<file path="src/rtl/load_store_unit.sv">
// Load/store stage: turns a load or store from the single-cycle datapath into a
// request/grant/response bus transaction, holding stall until it retires.
module load_store_unit #(
    parameter int TIMEOUT_CYCLES = 255
) (
    input  logic        clk,
    input  logic        reset,
    input  logic        memRead,
    input  logic        memWrite,
    input  logic [2:0]  funct3,
    input  logic [31:0] addr,
    input  logic [31:0] storeData,
    output logic        stall,
    output logic [31:0] loadData,
    output logic        misaligned,
    output logic        busError,
    output logic        busReq,
    output logic        busWe,
    output logic [31:0] busAddr,
    output logic [3:0]  busBe,
    output logic [31:0] busWdata,
    input  logic        busGnt,
    input  logic        busRvalid,
    input  logic [31:0] busRdata
);

    localparam int CNT_W = (TIMEOUT_CYCLES < 2) ? 1 : $clog2(TIMEOUT_CYCLES);
    localparam logic [CNT_W-1:0] CNT_LAST = CNT_W'(TIMEOUT_CYCLES - 1);

    typedef enum logic [1:0] {
        S_IDLE,
        S_REQ,
        S_WAIT,
        S_DONE
    } state_t;

    state_t           state_q, state_d;
    logic [CNT_W-1:0] cnt_q, cnt_d;
    logic             bus_req_q, bus_req_d;
    logic             bus_we_q, bus_we_d;
    logic [31:0]      bus_addr_q, bus_addr_d;
    logic [3:0]       bus_be_q, bus_be_d;
    logic [31:0]      bus_wdata_q, bus_wdata_d;
    logic [2:0]       funct3_q, funct3_d;
    logic [1:0]       off_q, off_d;
    logic [31:0]      load_data_q, load_data_d;
    logic             bus_error_q, bus_error_d;

    logic        req_any;
    logic        is_load;
    logic        legal_f3;
    logic        aligned;
    logic        access_ok;
    logic        idle_req;
    logic [3:0]  be_new;
    logic [31:0] wdata_new;
    logic [31:0] rdata_shift;
    logic [31:0] rdata_ext;

    // ---------------------------------------------------------------
    // Request decode (only meaningful in IDLE)
    // ---------------------------------------------------------------
    always_comb begin
        req_any = memRead | memWrite;
        is_load = memRead;
        if (is_load) begin
            legal_f3 = (funct3 == 3'b000) || (funct3 == 3'b001) || (funct3 == 3'b010) ||
                       (funct3 == 3'b100) || (funct3 == 3'b101);
        end else begin
            legal_f3 = (funct3 == 3'b000) || (funct3 == 3'b001) || (funct3 == 3'b010);
        end
        case (funct3[1:0])
            2'b00:   aligned = 1'b1;
            2'b01:   aligned = ~addr[0];
            2'b10:   aligned = (addr[1:0] == 2'b00);
            default: aligned = 1'b0;
        endcase
        access_ok = legal_f3 & aligned;
        idle_req  = (state_q == S_IDLE) & req_any;
    end

    always_comb begin
        case (funct3[1:0])
            2'b00:   be_new = 4'b0001 << addr[1:0];
            2'b01:   be_new = 4'b0011 << addr[1:0];
            default: be_new = 4'b1111;
        endcase
    end

    // Write data replicated so each lane carries the byte it would own
    generate
        for (genvar gi = 0; gi < 4; gi++) begin : g_wlane
            always_comb begin
                case (funct3[1:0])
                    2'b00:   wdata_new[8*gi +: 8] = storeData[7:0];
                    2'b01:   wdata_new[8*gi +: 8] = storeData[8*(gi % 2) +: 8];
                    default: wdata_new[8*gi +: 8] = storeData[8*gi +: 8];
                endcase
            end
        end
    endgenerate

    // ---------------------------------------------------------------
    // Read lane select and extension
    // ---------------------------------------------------------------
    always_comb begin
        rdata_shift = busRdata >> {off_q, 3'b000};
        case (funct3_q)
            3'b000:  rdata_ext = {{24{rdata_shift[7]}}, rdata_shift[7:0]};
            3'b001:  rdata_ext = {{16{rdata_shift[15]}}, rdata_shift[15:0]};
            3'b100:  rdata_ext = {24'd0, rdata_shift[7:0]};
            3'b101:  rdata_ext = {16'd0, rdata_shift[15:0]};
            default: rdata_ext = rdata_shift;
        endcase
    end

    // ---------------------------------------------------------------
    // Next-state logic
    // ---------------------------------------------------------------
    always_comb begin
        state_d     = state_q;
        cnt_d       = cnt_q;
        bus_req_d   = bus_req_q;
        bus_we_d    = bus_we_q;
        bus_addr_d  = bus_addr_q;
        bus_be_d    = bus_be_q;
        bus_wdata_d = bus_wdata_q;
        funct3_d    = funct3_q;
        off_d       = off_q;
        load_data_d = load_data_q;
        bus_error_d = 1'b0;

        case (state_q)
            S_IDLE: begin
                if (req_any && access_ok) begin
                    state_d     = S_REQ;
                    cnt_d       = '0;
                    bus_req_d   = 1'b1;
                    bus_we_d    = ~is_load;
                    bus_addr_d  = {addr[31:2], 2'b00};
                    bus_be_d    = be_new;
                    bus_wdata_d = wdata_new;
                    funct3_d    = funct3;
                    off_d       = addr[1:0];
                end
            end
            S_REQ, S_WAIT: begin
                cnt_d = cnt_q + CNT_W'(1);
                // Timeout wins over a same-cycle grant/response so no access
                // ever spends more than TIMEOUT_CYCLES in REQ+WAIT.
                if (cnt_q == CNT_LAST) begin
                    state_d     = S_DONE;
                    bus_req_d   = 1'b0;
                    bus_error_d = 1'b1;
                    load_data_d = '0;
                end else if (state_q == S_REQ) begin
                    if (busGnt) begin
                        bus_req_d = 1'b0;
                        state_d   = bus_we_q ? S_DONE : S_WAIT;
                    end
                end else if (busRvalid) begin
                    load_data_d = rdata_ext;
                    state_d     = S_DONE;
                end
            end
            S_DONE: begin
                state_d = S_IDLE;
            end
            default: begin
                state_d = S_IDLE;
            end
        endcase
    end

    always_ff @(posedge clk or negedge reset) begin
        if (!reset) begin
            state_q     <= S_IDLE;
            cnt_q       <= '0;
            bus_req_q   <= 1'b0;
            bus_we_q    <= 1'b0;
            bus_addr_q  <= '0;
            bus_be_q    <= '0;
            bus_wdata_q <= '0;
            funct3_q    <= '0;
            off_q       <= '0;
            load_data_q <= '0;
            bus_error_q <= 1'b0;
        end else begin
            state_q     <= state_d;
            cnt_q       <= cnt_d;
            bus_req_q   <= bus_req_d;
            bus_we_q    <= bus_we_d;
            bus_addr_q  <= bus_addr_d;
            bus_be_q    <= bus_be_d;
            bus_wdata_q <= bus_wdata_d;
            funct3_q    <= funct3_d;
            off_q       <= off_d;
            load_data_q <= load_data_d;
            bus_error_q <= bus_error_d;
        end
    end

    // ---------------------------------------------------------------
    // Outputs
    // ---------------------------------------------------------------
    always_comb begin
        misaligned = reset & idle_req & ~access_ok;
        stall      = reset & ((idle_req & access_ok) |
                              (state_q == S_REQ) | (state_q == S_WAIT));
        loadData   = misaligned ? 32'd0 : load_data_q;
        busError   = bus_error_q;
        busReq     = bus_req_q;
        busWe      = bus_we_q;
        busAddr    = bus_addr_q;
        busBe      = bus_be_q;
        busWdata   = bus_wdata_q;
    end

endmodule
</file>
<file path="config.mk">
export PLATFORM = ihp-sg13g2
export DESIGN_NAME = load_store_unit
export DESIGN_NICKNAME = d
export VERILOG_FILES = /design/src/rtl/load_store_unit.sv
export SDC_FILE = /design/constraint.sdc
export NUM_CORES = 1
export LEC_CHECK = 0
export BUFFER_PORTS_ARGS = -buffer_cell sg13g2_buf_2
export CAP_MARGIN = 20
export CORE_UTILIZATION = 36
export DETAILED_ROUTE_END_ITERATION = 8
export GPL_TIMING_DRIVEN = 0
export PLACE_DENSITY = 0.58
export SETUP_SLACK_MARGIN = 0.5
export SLEW_MARGIN = 10
export SYNTH_ARGS = -nofsm -noshare
export SYNTH_HDL_FRONTEND = slang
export SYNTH_SLANG_ARGS = --single-unit
</file>
<file path="constraint.sdc">
create_clock -name clk -period 1.22 [get_ports clk]
set_input_delay 0.183 -clock clk [delete_from_list [all_inputs] [get_ports clk]]
set_output_delay 0.183 -clock clk [all_outputs]
set_load 0.01 [all_outputs]
</file>
; ---- After elaboration in Yosys (flattened, before gate mapping)
; Cells that the tools add are included.
[word_totals]
regBits = 116
latchBits = 0
n_memories = 0
ramBits = 0
rom_bits = 0
input_bits = 105
[op_classes]
n_shift = 3
order_cmp = 0
bitwise_logic = 12
div_mod_pow = 0
n_mul = 0
addsub = 1
n_reduce_logical = 19
eq_ne = 19
mux = 27
[ops]
columns = op, count
row1 = $mux W32, 4
row2 = $pmux W32 S4, 1
row3 = $pmux W8 S2, 2
row4 = $shr A32 B5 Y32, 1
row5 = $mux W8, 3
row6 = $eq A3 B3 Y1 const B, 4
row7 = $mux W2, 5
row8 = $add A8 B1 Y8 const B, 1
row9 = $eq A8 B8 Y1 const B, 1
row10 = $mux W1, 8
row11 = $ne A4 B4 Y1 const B, 2
row12 = $pmux W4 S2, 1
row13 = $and A1 B1 Y1, 6
row14 = $eq A2 B2 Y1 const B, 3
row15 = $eq A3 B1 Y1 const B, 2
row16 = $logic_not A2 Y1, 3
row17 = $logic_not A3 Y1, 2
row18 = $ne A3 B3 Y1 const B, 2
row19 = $pmux W2 S3, 1
row20 = $reduce_and A3 Y1, 2
row21 = $eq A2 B1 Y1 const B, 2
row22 = $logic_or A1 B1 Y1, 4
row23 = $reduce_and A2 Y1, 2
row24 = $reduce_and A4 Y1, 1
row25 = 12 further kinds, 18

; ---- Logic depth before layout (Yosys ltp)
; Gate-level depths: netlist of run 1.
[logic_depth]
word_depth = 11
depth_mapped = 8

; ---- Worst setup path after synthesis of run 1
; No wires, ideal clock.
[synth_path]
kind = register to register
start = register cnt_q[5]
end = register load_data_q[15]
path_slack_ps = 107
synth_period_minus_slack_ps = 1113
stages_incl_launch_ff = 9
arrival_ps = 994
setup_ps = 119
cell_sequence = dfrbpq_1 > and4_1 > nand4_1 > buf_4 > o21ai_1 > o21ai_1 > buf_4 > buf_8 > a21o_1
[synth_between]
elab_chain_cells = 3
elab_cells_between_ends = 5
[synth_rtl]
columns = item, line
row1 = from (decl), 38  ; logic [CNT_W-1:0] cnt_q, cnt_d;
row2 = from (signal assigned), 190  ; cnt_q <= cnt_d;
row3 = $eq A8 B8 Y1 *, 151  ; if (cnt_q == CNT_LAST) begin
row4 = $ne A2 B2 Y1 (no source line) or $reduce_bool A2 Y1 (tied branches), -
row5 = $reduce_and A3 Y1 (no source line), -
row6 = to (signal assigned), 198  ; load_data_q <= load_data_d;
row7 = to (decl), 46  ; logic [31:0] load_data_q, load_data_d;
; Mark *: on every way between the ends. The rest lies on a longest branch, timed or not.
; A chain may end at the register's enable or synchronous reset.

; ---- Worst setup path in the final report of run 1
[layout_path]
start = register state_q[0]
end = output loadData[18]
[layout_between]
elab_chain_cells = 5
[layout_rtl]
columns = item, line
row1 = from (decl), 37  ; state_t state_q, state_d;
row2 = from (signal assigned), 189  ; state_q <= state_d;
row3 = $logic_not A2 Y1, 79  ; idle_req = (state_q == S_IDLE) & req_any;
row4 = $and A1 B1 Y1, 79
row5 = $and A1 B1 Y1 (2 in a row), 207  ; misaligned = reset & idle_req & ~access_ok;
row6 = $mux W32, 210  ; loadData = misaligned ? 32'd0 : load_data_q;
row7 = to (decl), 14  ; output logic [31:0] loadData,
; Every way passes these cells.

==> results.md, run 1 <==
* Reg2reg end: load_data_q[29]$_DFFE_PN0P_
* Final setup margin at -0.190 ns
* Unique masters post-synth at 31
* Failing checks: fanout limit, setup timing
* Largest family of logic cells by synthesized area: compound AO/OA/AOI/OAI gates
* TNS Setup at -7.65 ns
* Pwr Total at between 20 and 25 mW
* Mux share of post-synthesis cell area at a little under an eighth
* Yosys warns at 1
* Clk Latency, worst-skew pair at about 0.37 ns
* First-pass GRT wire length at between 40 and 50 mm
* Post-synth top area share at a little over half
* Clock transition at the registers of the reported paths at about 0.030 ns
* Max-slew violation count at 0
* Outcome: finished with violations
* Number of clock buffers inserted by TritonCTS at slightly below 50
* Synth Register Bits at 116
* Remaining DRCs at 0
* Fin Clk Skew at between 0.006 and 0.007 ns
* Fmax at between 700 and 800 MHz
* Synthesized area per cell at between 15 and 20 um^2
* Commonest non-fill, non-tap cells in the layout: buf_2 (186), buf_8 (115), buf_1 (101)
* Die Y at between 200 and 250 um
* Aggregate routed wire length at roughly 33 mm
* Worst reg2reg path depth at 10
* Total number of vias at 6089
* Mapped Area at 0.0109 mm^2
* Min-Delay Path Class: in2reg
* Initial antenna violation count at 0
* Inst Count DP at 871
* Simple-gate share of the synthesized area at 15.2%
* VDD IR max at between 10 and 15 mV
* Critical path required time at 1.04 ns
* Num tapcells at 0
* PortBufs at 207
* Pleak at just under 900 nW
* Final Net Count at 1159
* Max_slew headroom at roughly 90%
* Ratio of cells with drive above 1 in the final layout at roughly 45%
* Hold EP: busAddr[29]$_DFFE_PN0P_
* Routability Congestion at between 0.5 and 0.6
* Worst hold start: addr[29]
* I/O pin cnt at 210
* Hold path cells at 2
* CTS tree: built
* Commonest non-fill, non-tap cell in the layout: buf_2
* GRT overflow at 0
* Final Hold Viols at 0
* FILL cells at 1368
* Num Clock Sinks at 116
* CP arrival at ~1.2 ns
* Cell area power density at ~1200 mW/mm^2
* Chip Width at around 210 um
* Root buf cell: buf_8
* Worst R2R Setup Slack at -0.07 ns
* Pins over their fanout limit at 1
* Main area contributors after synthesis: dfrbpq_1 (52%), mux2_1 (11%), a21oi_1 (5.3%)
* HPWL after DPL at roughly 23 mm
* CP startpoint: state_q[0]$_DFFE_PN0P_
* Largest net degree at the start of global routing at 17
* Worst hold slack at 0.0309 ns
* Core area at 0.0296 mm^2
* Gr usage total at a little under a tenth
* Complex-gate fraction of the synthesized area at roughly 15%
* WL/cell at about 31 um
* Final setup fails at 85
* Worst Tran Pin Value at 0.255 ns
* CP Launch Type: register
* Worst setup EP type: primary output
* Worst-path maximum fanout at 8
* Die area at approximately 0.044 mm^2
* Register area share after synthesis at 52.1%
* Area delta synth->final at 73.8%
* RSZ-0062 raised after global routing: yes
* Number of global-route vias before repair at between 6k and 7k
* Row cnt at between 40 and 50
* Tcrit/Tclk final at 116%
* Finished Layout Cells at 1065
* Via-to-Cell Ratio at between 5 and 6
* Crit path kind: reg2out
* Initial Util at about 37%
* Final ANT Viol Nets at 0
* Number of max-cap violations at 0
* Drt first pass iters at 4
* Yosys top cell by area: dfrbpq_1
* # diodes at 0
* Final min period at about 1.4 ns
* DP Area at ~0.014 mm^2
* XOR/XNOR Fraction of Synth Area at 0%
* RR Startpoint: off_q[1]$_DFFE_PN0P_
* DR iter-0 viols at approximately 350
* Clock Tree Buf Depth at 3
* Design area at 0.0190 mm^2
* Mapped Cells at approximately 600
* H-tree levels at 5
## registers in the layout, indices dropped and copies added, names as in the netlist, 2 cells and up
register,count
busAddr,30
busWdata,32
load_data_q,32
busBe,4
state_q,2
off_q,2
cnt_q,8
funct3_q,3
## cells in the mapped netlist (all sizes together)
library cell and instances:
nand2 73, mux2 66, or4 1, a21oi 65, nand3 5, and3 1, nand4 4, dfrbpq 116
buf 49, mux4 1, nor2 10, nor4 1, nand2b 22, inv 11, tielo 1, or2 2
o21ai 55, nand3b 1, nor3 8, nor2b 22, a21o 39, and2 44, a22oi 7, and4 1
## per-layer routing
metal	wire (um)	global-route usage [%]	up-vias
Metal1	-	-	3078
Metal2	17600	23.1	2883
Metal3	14400	14.8	128
Metal4	972	0.171	0
Metal5	0	0	-
## final cells by class
cell class / instances / area (um^2) / share of cell area [%]
inverters: 11 / 68.9 / 0.364
clock inverters: 12 / 65.3 / 0.344
plain buffers: 49 / 1120 / 5.93
tie cells: 2 / 14.5 / 0.0765
repair buffers: 397 / 5610 / 29.6
flip-flops and latches: 116 / 5790 / 30.5
multi-input cells: 428 / 4780 / 25.2
clock buffers: 50 / 1510 / 7.97
## stage by stage
stage                     worst slack, ns  util, %
after floorplan                     0.161        -
after global placement              -1.16     44.9
after detailed placement           -0.681     46.3
after CTS                          -0.186     58.9
after global routing               -0.267     64.2
final                              -0.190     64.2
## logic make-up (layout without fill, tap and decap cells)
| kind of cell | after synthesis | in the layout |
|---|---|---|
| buffers and inverters | 60 | 519 |
| and+or+nand+nor | 195 | 195 |
| DFF | 116 | 116 |
| AOI/OAI and AO/OA | 166 | 166 |
| other | 1 | 2 |
| muxes | 67 | 67 |
## power breakdown
| part | total [mW] | switching, mW | internal, mW |
|---|---|---|---|
| clock | 5.48 | 1.56 | 3.92 |
| combinational | 9.06 | 3.25 | 5.81 |
| sequential | 8.51 | 0.809 | 7.70 |
| total | 23.0 | 5.62 | 17.4 |
## timing repair
action                     4_1_cts  5_1_grt
hold buffers                    24        5
setup buffers                   39       64
gates cloned                     0        0
gates resized for setup        202      107
hold endpoints to repair        24        5
pin swaps                       16       32
setup endpoints to repair      265      225
## critical path: stages, from the launching register on
cell	delay [ns]
dfrbpq_2	0.19
nor3_2	0.11
nand3_1	0.13
buf_8	0.12
buf_8	0.08
buf_16	0.07
and2_1	0.07
buf_2	0.08
## how the worst max path moves through the flow
stage	endpoint	cells after the start	slack, ns
global placement	loadData[22]	6	-1.16
finish	loadData[18]	7	-0.19
global route	loadData[7]	7	-0.27
floorplan	load_data_q[15]$_DFFE_PN0P_	8	0.16
detailed placement	busBe[1]$_DFFE_PN0P_	11	-0.68
CTS	loadData[25]	7	-0.19
No activity file was read; power rests on OpenSTA's default activity.
==> inputs of run 2 (changes only) <==
- CORE_UTILIZATION: 36 -> 35
- PLACE_DENSITY: 0.58 -> 0.56
- SKIP_LAST_GASP: default -> 1
==> run 2 against run 1 <==
Compared with the run above: the run still ends with fanout limit, setup timing unresolved; hold slack lost 0.0070 ns; clock skew grew 0.0012 ns; count of clock-buffer cells in the layout shrank 1; die area grew 2.4%; total power shrank 0.19%; register-to-register slack lost 0.13 ns; utilization shrank 1.3 points; final cell count grew 2.3%; clock power is essentially flat; sequential share of layout area shrank 0.56 points; worst setup slack lost 0.0075 ns; critical path type is now reg2reg; highest routed layer unchanged.
==> results.md, run 2 (synthesis gave the netlist of run 1 again) <==
* Cell area power density at around 1200 mW/mm^2
* Clock transition at the registers of the reported paths at roughly 0.02 ns
* HPWL after DPL at 23.3 mm
* Number of global-route vias before repair at around 6.6k
* Worst setup EP type: register
* Reg2reg end: load_data_q[22]$_DFFE_PN0P_
* Num tapcells at 0
* Outcome: finished with violations
* Final setup fails at 146
* Max-slew violation count at 0
* CTS tree: built
* Worst Tran Pin Value at 0.257 ns
* Hold path cells at 2
* Root buf cell: buf_8
* Worst-path maximum fanout at 8
* Tcrit/Tclk final at 116%
* Final Net Count at approximately 1.2k
* Core area at slightly above 0.03 mm^2
* Pins over their fanout limit at 1
* Area delta synth->final at 76.4%
* First-pass GRT wire length at 48.7 mm
* Crit path kind: reg2reg
* Worst R2R Setup Slack at -0.20 ns
* Min-Delay Path Class: in2reg
* # diodes at 0
* Pwr Total at ~23 mW
* Grt peak-use layer: Metal2
* VDD IR max at about 17 mV
* Final setup margin at -0.197 ns
* I/O pin cnt at 210
* Failing checks: fanout limit, setup timing
* Worst hold slack at between 0.02 and 0.025 ns
* Routability Congestion at ~0.58
* H-tree levels at 5
* Max_slew headroom at 89.7%
* Row cnt at between 40 and 50
* WL/cell at 30.5 um
* Commonest non-fill, non-tap cell in the layout: buf_2
* CP arrival at roughly 1.7 ns
* Pre-CTS setup slack at -0.702 ns
* Worst reg2reg path depth at 14
* FILL cells at ~1.5k
* Final Hold Viols at 0
* GRT overflow at 0
* Critical path required time at 1.47 ns
* Gr usage total at 9.70%
* Hold EP: busAddr[25]$_DFFE_PN0P_
* Ratio of cells with drive above 1 in the final layout at around 44%
* Pleak at 937 nW
* Clk Latency, worst-skew pair at 0.37 ns
* Clock Tree Buf Depth at 3
* Final min period at between 1 and 1.5 ns
* Final ANT Viol Nets at 0
* Total number of vias at around 6k
* PortBufs at 207
* Worst hold start: addr[25]
* Metal2 Track Usage GR at 24.9%
* Die area at about 0.045 mm^2
* Number of clock buffers inserted by TritonCTS at about 50
* Commonest non-fill, non-tap cells in the layout: buf_2 (198), buf_1 (126), buf_8 (95)
* Num Clock Sinks at between 100 and 150
* DR iter-0 viols at between 200 and 300
* Chip Width at 212 um
* RR Startpoint: state_q[1]$_DFFE_PN0P_
* Initial antenna violation count at 0
* Via-to-Cell Ratio at 5.66
* Initial Util at a little over a third
* Fmax at between 700 and 800 MHz
* Fin Clk Skew at 0.00754 ns
* Number of max-cap violations at 0
* Metal4 GRT Util at 0.257%
* Remaining DRCs at 0
* Drt first pass iters at 4
* CP Launch Type: register
* Aggregate routed wire length at ~33 mm
* Metal3 usage at about 15%
* RSZ-0062 raised after global routing: yes
* Largest net degree at the start of global routing at 17
* Die Y at around 210 um
## run 2: stage by stage
| stage | utilization [%] | area (um^2) | instances | setup TNS, ns |
|---|---|---|---|---|
| floorplan | - | 11400 | 606 | 0 |
| global placement | 43.3 | 13300 | 813 | -109.35 |
| detailed placement | 44.7 | 13700 | 870 | -46.22 |
| CTS | 60.0 | 18400 | 1061 | -15.76 |
| global route | 62.8 | 19200 | 1090 | -31.73 |
| finish | 62.8 | 19200 | 1090 | -20.50 |
## run 2: repair_timing
action	CTS	global route
pin swaps	16	25
gates cloned	0	0
setup endpoints to repair	288	227
setup buffers	107	26
hold endpoints to repair	23	3
hold buffers	23	3
resized for setup	232	75
## run 2: area by class of cell
| type | instances | area [um^2] | area share, % |
|---|---|---|---|
| buffer | 49 | 1210 | 6.28 |
| timing repair buffer | 423 | 5770 | 30.0 |
| clock inverter | 12 | 65.3 | 0.339 |
| inverter | 11 | 74.4 | 0.387 |
| clock buffer | 49 | 1500 | 7.82 |
| multi-input combinational | 428 | 4840 | 25.1 |
| tie | 2 | 14.5 | 0.0754 |
| sequential | 116 | 5770 | 30.0 |
## run 2: worst max-delay path by stage
stage                           startpoint                           to  depth (start not counted)
floorplan             cnt_q[1]$_DFFE_PN0P_  load_data_q[15]$_DFFE_PN0P_                          8
global placement                     reset                 loadData[24]                          6
detailed placement                 memRead     busWdata[25]$_DFFE_PN0P_                         11
CTS                 state_q[1]$_DFFE_PN0P_                 loadData[30]                          7
global route        state_q[0]$_DFFE_PN0P_                 loadData[17]                          7
finish              state_q[1]$_DFFE_PN0P_  load_data_q[22]$_DFFE_PN0P_                         14
## run 2: metal layers
metal	vias up	wire length, um
Metal2	2899	18300
Metal3	135	14100
Metal1	3136	-
Metal4	0	880
Metal5	-	0
## run 2: critical path: stages, from the launching register on
cell and delay [ns]:
dfrbpq_2 0.19, buf_2 0.09, buf_8 0.07, buf_1 0.06
buf_1 0.07, buf_1 0.07, buf_1 0.06, buf_1 0.07
nand4_1 0.11, buf_4 0.13, buf_8 0.09, buf_16 0.07
buf_16 0.07, a21oi_1 0.06, a21o_1 0.09
## run 2: power breakdown
part	total, mW	switching, mW	internal [mW]
registers	8.38	0.715	7.66
logic	9.13	3.38	5.75
clock network	5.49	1.58	3.91
==> inputs of run 3 (changes only) <==
- CORE_UTILIZATION: 35 -> 30
- PLACE_DENSITY: 0.56 -> 0.49
==> run 3 against run 2 <==
Compared with the run above: the flow still finishes with violations (fanout limit, setup timing); first-iteration DRC count is 20% higher; maximum frequency down 0.26%; via count down 2.6%; critical path type unchanged; critical endpoint is now busWdata[14]$_DFFE_PN0P_.
==> results.md, run 3 (synthesis gave the netlist of run 1 again) <==
* Outcome: finished with violations
* Failing checks: fanout limit, setup timing
* Final Hold Viols at 0
* Final setup margin at -0.201 ns
* Clock Tree Buf Depth at 3
* Number of global-route vias before repair at about 6.5k
* CP Cell Sequence: nor3_2 -> buf_1 -> buf_1 -> buf_1 -> buf_2 -> o21ai_1 -> buf_8 -> buf_8 -> buf_16 -> buf_16 -> buf_16 -> buf_16 -> buf_16 -> o21ai_1
* Largest net degree at the start of global routing at 17
* Pleak at ~1300 nW
* WL Metal3 at 15.3 mm
* Min-Delay Path Class: in2reg
* Clock transition at the registers of the reported paths at around 0.02 ns
* Initial antenna violation count at 0
* Max_slew headroom at 90.3%
* Commonest non-fill, non-tap cell in the layout: buf_2
* Fin Clk Skew at 0.00443 ns
* Remaining DRCs at 0
* Tcrit/Tclk final at 116%
* Initial Util at 30.4%
* HPWL after DPL at about 24 mm
* Worst hold slack at around 0.025 ns
* Max-slew violation count at 0
* Number of clock buffers inserted by TritonCTS at 49
* Worst Tran Pin Value at between 0.2 and 0.25 ns
* WL/cell at 31.4 um
* CP arrival at roughly 1.6 ns
* Gr usage total at about 8.4%
* Critical path required time at 1.44 ns
* # diodes at 0
* Routed wl Metal4 at 967 um
* VDD IR max at about 15 mV
* Total number of vias at approximately 6k
* GRT overflow at 0
* Final Core Density at 53.3%
* Die area at ~0.05 mm^2
* Slowest-stage cell, CP: dfrbpq_2
* Final min period at around 1.4 ns
* CTS tree: built
* H-tree levels at 5
* Via-to-Cell Ratio at around 5.6
* Row cnt at 50
* Ratio of cells with drive above 1 in the final layout at 44.7%
* Final setup fails at 143
* Worst setup EP type: register
* Num tapcells at 0
* Pins over their fanout limit at 1
* Cell area power density at around 1200 mW/mm^2
* Crit-path most repeated cell: buf_16
* PortBufs at slightly above 200
* Drt first pass iters at 4
* Aggregate routed wire length at about 34 mm
* DR iter-0 viols at about 330
* Metal2 WL at around 17 mm
* Num Clock Sinks at 116
* Finished Layout Cells at approximately 1.1k
* Die Y at roughly 230 um
* Routability Congestion at between 0.5 and 0.6
* Commonest non-fill, non-tap cells in the layout: buf_2 (186), buf_8 (114), buf_1 (105)
* First-pass GRT wire length at 48.3 mm
* Final Net Count at ~1.2k
* Root buf cell: buf_8
* Max incr delay on CP at 0.19 ns
* Inst Count DP at 870
* Number of max-cap violations at 0
* I/O pin cnt at 210
* Clk Latency, worst-skew pair at between 0.3 and 0.4 ns
* Worst-path maximum fanout at 8
* Crit path kind: reg2reg
* Chip Width at about 230 um
* Final ANT Viol Nets at 0
* CP Launch Type: register
* Fmax at about 700 MHz
* Core area at between 0.03 and 0.04 mm^2
* Area delta synth->final at 75.4%
* RSZ-0062 raised after global routing: yes
run 3: worst paths after layout:
path,startpoint,endpoint,slack [ns],depth (start not counted)
worst max register to register,state_q[0]$_DFFE_PN0P_,busWdata[14]$_DFFE_PN0P_,-0.20,14
worst max-delay path,state_q[0]$_DFFE_PN0P_,busWdata[14]$_DFFE_PN0P_,-0.20,14
max in group asynchronous,reset,load_data_q[23]$_DFFE_PN0P_,0.55,4
min in group asynchronous,reset,busWdata[29]$_DFFE_PN0P_,0.15,2
worst min register to register,cnt_q[4]$_DFFE_PN0P_,cnt_q[4]$_DFFE_PN0P_,0.29,1
worst min-delay path,memRead,busWe$_DFFE_PN0P_,0.02,2
run 3: what timing repair did:
action                                  CTS  global route
endpoints found under the hold margin    28             2
hold buffers                             28             2
pin swaps                                36            10
gates resized for setup                 214            87
endpoints found under the setup margin  272           242
setup buffers                            82            33
cloned                                    0             0
run 3: cell type report:
class / count / area (um^2)
Buffer: 49 / 1070
Multi-Input combinational cell: 428 / 4770
Clock buffer: 49 / 1500
Clock inverter: 12 / 65.3
Tie cell: 2 / 14.5
Timing Repair Buffer: 409 / 5860
Sequential cell: 116 / 5790
Inverter: 11 / 68.9
Fill cell: 1949 / 16800
run 3: layer usage:
layer	vias up	global-route usage (%)	share of wire (%)
Metal1	3098	-	-
Metal2	2782	20.1	52
Metal3	128	14.0	45
Metal4	0	0.189	2.9
Metal5	-	0	0
run 3: power breakdown:
| group | switching (mW) | internal [mW] | total (mW) |
|---|---|---|---|
| combinational | 3.26 | 5.78 | 9.04 |
| sequential | 0.773 | 7.70 | 8.47 |
| clock | 1.56 | 3.91 | 5.47 |
run 3: through the flow:
stage               TNS (ns)  cell area, um^2  setup slack [ns]  total power [mW]
floorplan                  0            11400             0.161              11.5
global placement     -120.02            13300             -1.24              13.7
detailed placement    -54.59            13700            -0.758              13.9
CTS                   -17.01            18100            -0.231              21.8
global route          -33.85            19100            -0.323              23.9
finish                -19.07            19100            -0.201              23.0
run 3: critical path, delay by kind of cell (launching register included):
family | cells | cell delay (ns)
AOI/OAI and AO/OA | 2 | 0.18
and+or+nand+nor | 1 | 0.11
buffers and inverters | 11 | 0.80
DFF | 1 | 0.19
